**src/rtl/alu_sequencer.sv**
```systemverilog
// alu_sequencer: Hack-style instruction sequencer that drives one external ALU.
// It accepts a 16-bit instruction word over a valid/ready handshake and runs
// each instruction through IDLE -> EXEC -> WRITE. In EXEC it drives the ALU
// controls and operands and captures the ALU result. It also keeps the A, D
// and PC registers and issues memory writes.
// Ports:
//   clk, rst_n               clock, asynchronous active-low reset
//   in_valid/in_ready        instruction handshake; in_instr is the word
//   m_in                     memory operand M
//   zx,nx,zy,ny,f,no         ALU control bits (non-zero only in EXEC)
//   alu_x, alu_y, alu_r      ALU operands out, combinational ALU result in
//   a_reg, d_reg, pc         architectural registers
//   m_out, m_we              memory write data and 1-cycle write strobe
//   zr, ng                   flags of the last captured result
//   done                     1-cycle retire pulse (during WRITE)
module alu_sequencer #(
  parameter int unsigned WIDTH = 4
) (
  input  logic             clk,
  input  logic             rst_n,
  input  logic             in_valid,
  output logic             in_ready,
  input  logic [15:0]      in_instr,
  input  logic [WIDTH-1:0] m_in,
  output logic             zx,
  output logic             nx,
  output logic             zy,
  output logic             ny,
  output logic             f,
  output logic             no,
  output logic [WIDTH-1:0] alu_x,
  output logic [WIDTH-1:0] alu_y,
  input  logic [WIDTH-1:0] alu_r,
  output logic [WIDTH-1:0] a_reg,
  output logic [WIDTH-1:0] d_reg,
  output logic [WIDTH-1:0] pc,
  output logic [WIDTH-1:0] m_out,
  output logic             m_we,
  output logic             zr,
  output logic             ng,
  output logic             done
);

  typedef enum logic [1:0] {
    IDLE  = 2'd0,
    EXEC  = 2'd1,
    WRITE = 2'd2
  } state_e;

  state_e             state_q, state_d;
  logic [15:0]        ir_q, ir_d;
  logic [WIDTH-1:0]   a_q, a_d, d_q, d_d, pc_q, pc_d, m_out_q, m_out_d;
  logic               zr_q, zr_d, ng_q, ng_d, m_we_q, m_we_d, done_q, done_d;

  // Instruction register field decode
  logic               is_c;
  logic               sel_m;
  logic [5:0]         ctl;
  logic [2:0]         dest;
  logic [2:0]         jmp;
  logic               unused_ir_c;

  assign is_c        = ir_q[15];
  assign sel_m       = ir_q[12];
  assign ctl         = ir_q[11:6];
  assign dest        = ir_q[5:3];
  assign jmp         = ir_q[2:0];
  assign unused_ir_c = ^ir_q[14:13];

  // Flags of the result being captured this cycle and the jump decision
  logic               r_zr, r_ng, taken;
  logic               exec_c;

  assign r_zr   = (alu_r == '0);
  assign r_ng   = alu_r[WIDTH-1];
  assign taken  = (jmp[2] & r_ng) | (jmp[1] & r_zr) | (jmp[0] & ~r_ng & ~r_zr);
  assign exec_c = (state_q == EXEC) && is_c;

  // ALU drive: only a C-instruction in EXEC produces non-zero controls/operands
  assign {zx, nx, zy, ny, f, no} = exec_c ? ctl : 6'd0;
  assign alu_x    = exec_c ? d_q : '0;
  assign alu_y    = exec_c ? (sel_m ? m_in : a_q) : '0;
  assign in_ready = (state_q == IDLE);

  assign a_reg = a_q;
  assign d_reg = d_q;
  assign pc    = pc_q;
  assign m_out = m_out_q;
  assign m_we  = m_we_q;
  assign zr    = zr_q;
  assign ng    = ng_q;
  assign done  = done_q;

  // State and datapath registers
  always_ff @(posedge clk or negedge rst_n) begin
    if (!rst_n) begin
      state_q <= IDLE;
      ir_q    <= '0;
      a_q     <= '0;
      d_q     <= '0;
      pc_q    <= '0;
      m_out_q <= '0;
      zr_q    <= 1'b0;
      ng_q    <= 1'b0;
      m_we_q  <= 1'b0;
      done_q  <= 1'b0;
    end else begin
      state_q <= state_d;
      ir_q    <= ir_d;
      a_q     <= a_d;
      d_q     <= d_d;
      pc_q    <= pc_d;
      m_out_q <= m_out_d;
      zr_q    <= zr_d;
      ng_q    <= ng_d;
      m_we_q  <= m_we_d;
      done_q  <= done_d;
    end
  end

  // Next-state and capture logic; done/m_we are set leaving EXEC so they are high in WRITE
  always_comb begin
    state_d = state_q;
    ir_d    = ir_q;
    a_d     = a_q;
    d_d     = d_q;
    pc_d    = pc_q;
    m_out_d = m_out_q;
    zr_d    = zr_q;
    ng_d    = ng_q;
    m_we_d  = 1'b0;
    done_d  = 1'b0;
    case (state_q)
      IDLE: begin
        if (in_valid) begin
          ir_d    = in_instr;
          state_d = EXEC;
        end
      end
      EXEC: begin
        state_d = WRITE;
        done_d  = 1'b1;
        if (is_c) begin
          if (dest[2]) a_d = alu_r;
          if (dest[1]) d_d = alu_r;
          if (dest[0]) begin
            m_out_d = alu_r;
            m_we_d  = 1'b1;
          end
          zr_d = r_zr;
          ng_d = r_ng;
          // a_q still holds the pre-instruction A value here
          pc_d = taken ? a_q : pc_q + WIDTH'(1);
        end else begin
          a_d  = ir_q[WIDTH-1:0];
          pc_d = pc_q + WIDTH'(1);
        end
      end
      WRITE:   state_d = IDLE;
      default: state_d = IDLE;
    endcase
  end

endmodule

```
**config.mk**
```make
export PLATFORM = ihp-sg13g2
export DESIGN_NAME = alu_sequencer
export DESIGN_NICKNAME = d
export VERILOG_FILES = /design/src/rtl/alu_sequencer.sv
export SDC_FILE = /design/constraint.sdc
export NUM_CORES = 1
export LEC_CHECK = 0
export BUFFER_PORTS_ARGS = -buffer_cell sg13g2_buf_2
export CORE_MARGIN = 22
export CORE_UTILIZATION = 54
export CTS_BUF_LIST = sg13g2_buf_16
export CTS_CLUSTER_DIAMETER = 100
export DETAILED_ROUTE_END_ITERATION = 10
export PLACE_DENSITY_LB_ADDON = 0.08
export SYNTH_ARGS = -nofsm -noshare
export SYNTH_HDL_FRONTEND = slang
export SYNTH_SLANG_ARGS = --single-unit
export TNS_END_PERCENT = 100
```
**constraint.sdc**
```tcl
create_clock -name clk -period 2.1 [get_ports clk]
set_input_delay 0.63 -clock clk [delete_from_list [all_inputs] [get_ports clk]]
set_output_delay 0.63 -clock clk [all_outputs]
set_load 0.03 [all_outputs]
```
==> summary.md, run 1 <==
| Metric | Value |
|---|---|
| Outcome | complete, no violations |
| Yosys top cell by area | dfrbpq_1 |
| DRC Markers | 0 |
| Slew @ Worst Pin | 253 ps |
| Setup violators final | 0 |
| Row count | 19 |
| Worst vdd ir | 7200 µV |
| Final hold vios | 0 |
| Mux cell area share after synthesis | 0.156 |
| Crit path capture | alu_x[2] |
| Share of cells above drive strength 1 | 0.329 |
| Antenna Nets Post-Route | 0 |
| HPWL Detailed | 4860 µm |
| Crit-path max cell delay | 190 ps |
| Grt total ovfl | 0 |
| DR WL/cell | 27.6 µm |
| Metal3 wire length | 2530 µm |
| Avg Vias per Cell | 5.72 |
| Compound-Gate Fraction of Synth Area | 0.0668 |
| Placer Congestion | 0.541 |
| CP endpoint kind | primary output |
| Initial drt markers | 72 |
| Die Height | 119 µm |
| Initial antenna violation count | 0 |
| RSZ-0062 raised after global routing | false |
| CTS tree | done |
| Synth unique cells | 27 |
| Largest net degree at the start of global routing | 9 |
| Worst hold path class | reg2reg |
| Dpl ws | 537 ps |
| XOR/XNOR Fraction of Synth Area | 0.00477 |
| Clock Skew | 4.31 ps |
| Top-count cell post-synth | dfrbpq_1 |
| I/O pin count | 62 |
| Vias in the first global route | 1332 |
| Total track usage | 0.0618 |
| Fin Setup TNS | 0 ps |
| Core area | 5380 µm² |
| Max-cap violations | 0 |
| Die area | 14200 µm² |
| Fillers | 227 |
| Post-synth top flop | dfrbpq_1 |
| Post-CTS sizing | 0 |
| Clk Tree Root Cell | buf_16 |
| Post-Synthesis Cell Area | 3040 µm² |
| Max Transition Viols Final | 0 |
| Clk buf depth | 2 |
| Worst Path Max Fanout | 8 |
| Worst relative slew slack | 0.899 |
| R2R cell count | 6 |
| Synth warn | 1 |
| FF-to-FF setup slack | 1020 ps |
| Max-fanout violation count | 0 |
| Detailed Route WL | 6130 µm |
| Largest family of logic cells by synthesized area | multiplexers |
| Syn Inst Count | 147 |
| RR Startpoint | state_q[1] |
| Post-route minimum period | 1680 ps |
| TritonCTS Sinks | 36 |
| H-tree depth | 3 |
| Final worst slack | 419 ps |
| FF+latch area | 1760 µm² |
| Port bufs | 59 |
| Syn Nets | 174 |
| Syn-to-layout area delta | 31.7% |
| Die width | 119 µm |
| Critical Path RT | 1470 ps |
| FMAX | 0.595 GHz |
| Hold buffers post-CTS | 0 |
| Multi-input gate area | 1130 µm² |
| CTS buffer count | 9 |
| Seq/Total Area, Yosys | 0.580 |
| Post-CTS setup buffer count | 0 |
| Top post-synthesis cells by count | dfrbpq_1, mux2_1, and2_1 |
| Max reg flops | 14 |
| Wire length on Metal2 | 3490 µm |
| Class of the most critical setup path | reg2out |
| CP Cell Sequence | nand2b_1 -> nor2_2 -> buf_1 -> and2_1 -> buf_2 |
| Pre-antenna DRT Iters | 4 |
| Synth top area share | 0.580 |
| RR Endpoint | a_reg[0] |
| Initial core utilization | 0.565 |
| CP startpoint kind | flop |
| Crit-path slowest cell | buf_1 |
| Total vias in the final route | 1269 |
| Area contributors post-synth | dfrbpq_1, mux2_1, and2_1 |
| Later-pin clock latency in the skew report | 160 ps |
| Antenna fix cells | 0 |
| Avg Cell Area, Syn | 20.7 µm² |
| Metal4 Wirelength | 111 µm |
| Power density cells | 711 nW/µm² |
| Crit path DAT | 1050 ps |
| Post-synthesis simple-gate area fraction | 0.146 |
| Fin nets | 247 |
| Crit share post-route | 0.800 |
| FF+latch count, synth | 36 |
| CTS clk-pin slew, worst paths | 20 ps |
| First-pass GRT wire length | 9230 µm |
| TAP cells | 0 |
| Crit. Startpoint | state_q[1] |
| Pleak | 121 nW |
| Most flops, register | ir_q |
final cells by class:
class / instances / area share
multi-input cells: 92 / 0.283
flip-flops and latches: 36 / 0.440
inverters: 10 / 0.0140
clock buffers: 9 / 0.102
clock inverters: 4 / 0.00543
repair buffers: 71 / 0.155
through the flow:
stage | total power [mW] | area, µm² | std cells | utilization | hold WS, ps
finish | 2.85 | 4010 | 222 | 0.745 | 314
global route | 2.96 | 4010 | 222 | 0.745 | 323
CTS | 2.88 | 4010 | 222 | 0.745 | 317
detailed placement | 2.01 | 3580 | 209 | 0.665 | 308
global placement | 1.99 | 3580 | 209 | 0.665 | 308
floorplan | 1.77 | 3040 | 147 | - | 298
routing by layer:
metal | vias up | track usage | part of all wire
Metal1 | 688 | - | -
Metal2 | 556 | 0.167 | 0.57
Metal3 | 25 | 0.0906 | 0.41
Metal4 | 0 | 0 | 0.018
Metal5 | - | 0 | 0
logic make-up (layout without fill, tap and decap cells):
logic type | count (synthesis) | after routing
AOI/OAI and AO/OA | 19 | 19
and+or+nand+nor | 46 | 46
muxes | 26 | 26
DFF | 36 | 36
buffers and inverters | 19 | 94
xor gates and xnor gates | 1 | 1
worst min-delay path by stage:
stage / start / to / slack [ps] / cells past startpoint
2_1_floorplan: ir_q[10] / ir_q[10] / 300 / 1
3_3_place_gp: ir_q[7] / ir_q[7] / 310 / 1
3_5_place_dp: ir_q[6] / ir_q[6] / 310 / 1
4_1_cts: ir_q[10] / ir_q[10] / 320 / 1
5_1_grt: ir_q[11] / ir_q[11] / 320 / 1
6_report: ir_q[11] / ir_q[11] / 310 / 1
power by group:
part           switching (mW)  internal [mW]  total, mW
sequential              0.107           1.23       1.34
combinational           0.374          0.282      0.656
clock                   0.225          0.627      0.852
cells in the final DEF (no fill, tap or decap), drive strengths merged, types with 2 or more instances in the layout:
| cell type | n |
|---|---|
| a21o | 2 |
| a21oi | 4 |
| a221oi | 3 |
| a22oi | 4 |
| and2 | 13 |
| buf | 80 |
| dfrbpq | 36 |
| inv | 14 |
| mux2 | 26 |
| nand2 | 5 |
| nand2b | 3 |
| nand3 | 2 |
| nand3b | 6 |
| nand4 | 2 |
| nor2 | 11 |
| o21ai | 6 |
worst max-delay path, delay by kind of cell, from the launching register on:
kind          cells  cell delay (ps)
flops             1              170
simple gates      3              410
buf+inv           2              310
(Power assumes the default switching activity.)
==> run 2: changes to the inputs <==
- CORE_UTILIZATION: 54 -> 51
- clock period: 2.1 -> 1.75 ns (I/O delays scaled with it)
==> summary.md, run 2 (synthesis results as in run 1) <==
| Metric | Value |
|---|---|
| Worst hold start | m_out[2] (was ir_q[11]) |
| RSZ-0062 raised after global routing | false (unchanged) |
| Fin nets | 250 (was 247) |
| Max-cap violations | 0 (unchanged) |
| Post-CTS sizing | 0 (unchanged) |
| Commonest cells after routing, fill and taps aside | buf_2, dfrbpq_1, mux2_1 (unchanged) |
| Final hold vios | 0 (unchanged) |
| I/O pin count | 62 (unchanged) |
| H-tree depth | 3 (unchanged) |
| Crit share post-route | 0.866 |
| Grt total ovfl | 0 (unchanged) |
| Hold buffers post-CTS | 0 (unchanged) |
| Leading cell type in the layout, fill and taps excluded | buf_2 (unchanged) |
| Metal3 wire length | 2640 µm (was 2530 µm) |
| Post-CTS setup buffer count | 0 (unchanged) |
| Dpl ws | 306 ps (was 537 ps) |
| Final worst slack | 235 ps (was 419 ps) |
| Pleak | 144 nW (was 121 nW) |
| Crit. Startpoint | state_q[1] (unchanged) |
| CTS tree | done (unchanged) |
| Max reg flops | 14 (unchanged) |
| Die Height | 121 µm (was 119 µm) |
| Pre-antenna DRT Iters | 4 (unchanged) |
| Class of the most critical setup path | reg2out (unchanged) |
| Port bufs | 59 (unchanged) |
| Share of cells above drive strength 1 | 0.333 (was 0.329) |
| Core area | 5810 µm² (was 5380 µm²) |
| RR Startpoint | ir_q[15] (was state_q[1]) |
| Initial antenna violation count | 0 (unchanged) |
| Max-fanout violation count | 0 (unchanged) |
| CTS buffer count | 9 (unchanged) |
| Crit-path max cell delay | 170 ps (was 190 ps) |
| CTS clk-pin slew, worst paths | 20 ps (about the same) |
| FMAX | 0.660 GHz |
| CP startpoint kind | flop (unchanged) |
| Antenna fix cells | 0 (unchanged) |
| Detailed Route WL | 6380 µm (was 6130 µm) |
| CP Cell Sequence | nand2b_1 -> nor2_2 -> buf_2 -> and2_1 -> buf_2 (was nand2b_1 -> nor2_2 -> buf_1 -> and2_1 -> buf_2) |
| Largest net degree at the start of global routing | 9 (unchanged) |
| Worst path bufs/invs | 2 (unchanged) |
| Critical Path RT | 1220 ps (was 1470 ps) |
| Antenna Nets Post-Route | 0 (unchanged) |
| First-pass GRT wire length | 9690 µm (was 9230 µm) |
| Setup violators final | 0 (unchanged) |
| Power density cells | 852 nW/µm² (was 711 nW/µm²) |
| Total vias in the final route | 1290 (was 1269) |
| Placer Congestion | 0.515 (was 0.541) |
| Clk Tree Root Cell | buf_16 (unchanged) |
| Most used cell, CP | buf_2 |
| Worst relative slew slack | 0.907 (was 0.899) |
| Clk buf depth | 2 (unchanged) |
| Later-pin clock latency in the skew report | 160 ps (about the same) |
| Initial core utilization | 0.524 (was 0.565) |
| Initial drt markers | 94 (was 72) |
| Die area | 14700 µm² (was 14200 µm²) |
| Crit path DAT | 990 ps (was 1050 ps) |
| Syn-to-layout area delta | 32.6% (was 31.7%) |
| Outcome | complete, no violations (unchanged) |
| Clock Skew | 2.27 ps (was 4.31 ps) |
| Worst vdd ir | 5920 µV (was 7200 µV) |
| Crit-path slowest cell | dfrbpq_1 (was buf_1) |
| Max Transition Viols Final | 0 (unchanged) |
| CP endpoint kind | primary output (unchanged) |
| Avg Vias per Cell | 5.73 (was 5.72) |
| Vias in the first global route | 1364 (was 1332) |
| Metal4 Wirelength | 247 µm (was 111 µm) |
| Most flops, register | ir_q (unchanged) |
| Die width | 121 µm (was 119 µm) |
| Wire length on Metal2 | 3490 µm (about the same) |
| Post-route minimum period | 1520 ps |
| HPWL Detailed | 5110 µm (was 4860 µm) |
| DR WL/cell | 28.3 µm (was 27.6 µm) |
| TritonCTS Sinks | 36 (unchanged) |
| Worst Path Max Fanout | 8 (unchanged) |
| Delay-heaviest family, CP | simple AND/OR/NAND/NOR gates (unchanged) |
| TAP cells | 0 (unchanged) |
| Worst hold path class | reg2reg (unchanged) |
| Slew @ Worst Pin | 233 ps (was 253 ps) |
| Total track usage | 0.0635 (was 0.0618) |
| DRC Markers | 0 (unchanged) |
| Row count | 20 (was 19) |
| Fin Setup TNS | 0 ps (unchanged) |
run 2: changes by cell type in the layout (fill, tap and decap cells not counted):
cell   change
buf_1      +1
buf_2      +2
run 2: layout make-up:
class	instances	area [µm²]
Fill cell	273	1770
Clock buffer	9	408
Sequential cell	36	1760
Clock inverter	4	21.8
Timing Repair Buffer	74	648
Inverter	10	56.2
Multi-Input combinational cell	92	1130
run 2: where the power goes:
part / switching (mW) / internal (mW)
logic: 0.459 / 0.341
registers: 0.126 / 1.48
clock network: 0.275 / 0.752
total: 0.861 / 2.58
run 2: per-stage QoR:
step,hold slack [ps],power [mW],cell area (µm²),utilization,instances
6_report,312,3.44,4030,0.694,225
5_1_grt,322,3.57,4030,0.694,225
4_1_cts,316,3.47,4030,0.694,225
3_5_place_dp,309,2.42,3600,0.620,212
3_3_place_gp,308,2.39,3600,0.620,212
2_1_floorplan,298,2.12,3040,-,147
run 2: worst paths after layout:
check	end	slack [ps]	depth (start not counted)
max reg2reg	pc[2]	730	4
max	no	230	5
min	m_out[2]	310	1
min reg2reg	m_out[2]	310	1
max in group asynchronous	m_out[1]	740	3
min in group asynchronous	ir_q[0]	610	1
run 2: routing by layer:
layer,part of all wire,GRT usage,vias up
Metal1,-,-,688
Metal2,0.55,0.169,565
Metal3,0.41,0.0952,37
Metal4,0.039,0,0
Metal5,0,0,-
==> run 3: changes to the inputs <==
==> constraint.sdc (replaced) <==
create_clock -name clk -period 1.75 [get_ports clk]
set_input_delay 0.525 -clock clk [delete_from_list [all_inputs] [get_ports clk]]
set_output_delay 0.525 -clock clk [all_outputs]
set_load 0.005 [all_outputs]
==> summary.md, run 3 (synthesis results as in run 1) <==
| Metric | Value |
|---|---|
| R2R cell count | 4 (unchanged) |
| CTS buffer count | 9 (unchanged) |
| Max-fanout violation count | 0 (unchanged) |
| Final hold vios | 0 (unchanged) |
| Crit path DAT | 990 ps (about the same) |
| TritonCTS Sinks | 36 (unchanged) |
| H-tree depth | 3 (unchanged) |
| DRC Markers | 0 (unchanged) |
| CP endpoint kind | primary output (unchanged) |
| Total vias in the final route | 1297 (was 1290) |
| Post-CTS sizing | 0 (unchanged) |
| Largest net degree at the start of global routing | 9 (unchanged) |
| Avg Vias per Cell | 5.76 (was 5.73) |
| Worst relative slew slack | 0.908 (was 0.907) |
| Fin Setup TNS | 0 ps (unchanged) |
| Clk buf depth | 2 (unchanged) |
| Worst hold path class | reg2reg (unchanged) |
| CTS clk-pin slew, worst paths | 20 ps (about the same) |
| Placer Congestion | 0.515 (about the same) |
| Core area | 5810 µm² (unchanged) |
| RR Startpoint | ir_q[15] (unchanged) |
| Vias in the first global route | 1410 (was 1364) |
| Pleak | 143 nW (was 144 nW) |
| Post-route minimum period | 1520 ps (about the same) |
| DR WL/cell | 27.6 µm (was 28.3 µm) |
| Later-pin clock latency in the skew report | 160 ps (about the same) |
| Hold Path End | m_out[0] (was m_out[2]) |
| Share of cells above drive strength 1 | 0.324 (was 0.333) |
| Initial core utilization | 0.524 (unchanged) |
| FMAX | 0.659 GHz (was 0.660 GHz) |
| Leading cell type in the layout, fill and taps excluded | buf_2 (unchanged) |
| Die Height | 121 µm (unchanged) |
| Pre-antenna DRT Iters | 4 (unchanged) |
| CP startpoint kind | flop (unchanged) |
| Setup violators final | 0 (unchanged) |
| Most flops, register | ir_q (unchanged) |
| Antenna fix cells | 0 (unchanged) |
| FF-to-FF setup slack | 780 ps (was 730 ps) |
| Row count | 20 (unchanged) |
| I/O pin count | 62 (unchanged) |
| Total track usage | 0.0613 (was 0.0635) |
| Hold buffers post-CTS | 0 (unchanged) |
| Inst Count DP | 212 (unchanged) |
| Commonest cells after routing, fill and taps aside | buf_2, dfrbpq_1, mux2_1 (unchanged) |
| Syn-to-layout area delta | 32.5% (was 32.6%) |
| Slew @ Worst Pin | 231 ps (was 233 ps) |
| Fin nets | 250 (unchanged) |
| Class of the most critical setup path | reg2out (unchanged) |
| Initial antenna violation count | 0 (unchanged) |
| RSZ-0062 raised after global routing | false (unchanged) |
| Antenna Nets Post-Route | 0 (unchanged) |
| Max-cap violations | 0 (unchanged) |
| Die area | 14700 µm² (unchanged) |
| RR Endpoint | pc[2] (unchanged) |
| Worst hold start | m_out[0] (was m_out[2]) |
| Final core utilization | 0.694 (about the same) |
| Clk Tree Root Cell | buf_16 (unchanged) |
| Initial drt markers | 108 (was 94) |
| Crit share post-route | 0.867 (was 0.866) |
| Clock Skew | 4.35 ps (was 2.27 ps) |
| Outcome | complete, no violations (unchanged) |
| Worst hold path depth | 1 (unchanged) |
| Die width | 121 µm (unchanged) |
| Grt total ovfl | 0 (unchanged) |
| Fin cells | 225 (unchanged) |
| Power density cells | 802 nW/µm² (was 852 nW/µm²) |
| HPWL Detailed | 5040 µm (was 5110 µm) |
| Port bufs | 59 (unchanged) |
| TAP cells | 0 (unchanged) |
| Worst Path Max Fanout | 8 (unchanged) |
| First-pass GRT wire length | 9500 µm (was 9690 µm) |
| Critical Path RT | 1220 ps (about the same) |
| CTS tree | done (unchanged) |
| Post-CTS setup buffer count | 0 (unchanged) |
| Detailed Route WL | 6210 µm (was 6380 µm) |
| Max Transition Viols Final | 0 (unchanged) |
| Max reg flops | 14 (unchanged) |
| Worst vdd ir | 6250 µV (was 5920 µV) |
[run 3: cell types whose count changed in the layout (fill, tap and decap cells not counted)]
cell and change:
buf_2 -2, buf_1 +2
[run 3: final cells by class]
type                       instances  area (µm²)
clock inverter                     4        21.8
timing repair buffer              74         644
inverter                          10        56.2
sequential                        36        1760
fill                             275        1780
clock buffer                       9         408
multi-input combinational         92        1130
[run 3: worst max-delay path by stage]
stage               cells after the start  slack [ps]       start       end
detailed placement                      5         350    alu_r[1]     pc[2]
global placement                        5         380    alu_r[1]     pc[2]
global route                            5         110  state_q[1]  alu_x[3]
floorplan                               4         540    alu_r[1]     pc[2]
CTS                                     5         210  state_q[1]        ny
finish                                  5         230  state_q[1]  alu_x[2]
[run 3: power by group]
part           internal (mW)  switching (mW)
logic                  0.334           0.255
registers               1.48           0.132
clock network          0.752           0.274
[run 3: critical path, cell delays in order, from the launching register on]
cell and delay [ps]:
dfrbpq_1 170, nand2b_1 140, nor2_2 150, buf_1 180, and2_1 120, buf_2 80
[run 3: metal layers]
layer,routed length [µm],up-vias,part of all wire,GRT usage
Metal1,-,694,-,-
Metal4,118,0,0.019,0
Metal2,3560,575,0.57,0.164
Metal3,2540,28,0.41,0.0910
Metal5,0,-,0,0
[run 3: through the flow]
step	instance area (µm²)	worst slack [ps]	power, mW	hold slack [ps]
6_report	4030	233	3.23	312
2_1_floorplan	3040	538	1.92	295
3_5_place_dp	3600	350	2.22	309
4_1_cts	4030	208	3.26	316
3_3_place_gp	3600	381	2.18	308
5_1_grt	4030	111	3.36	319
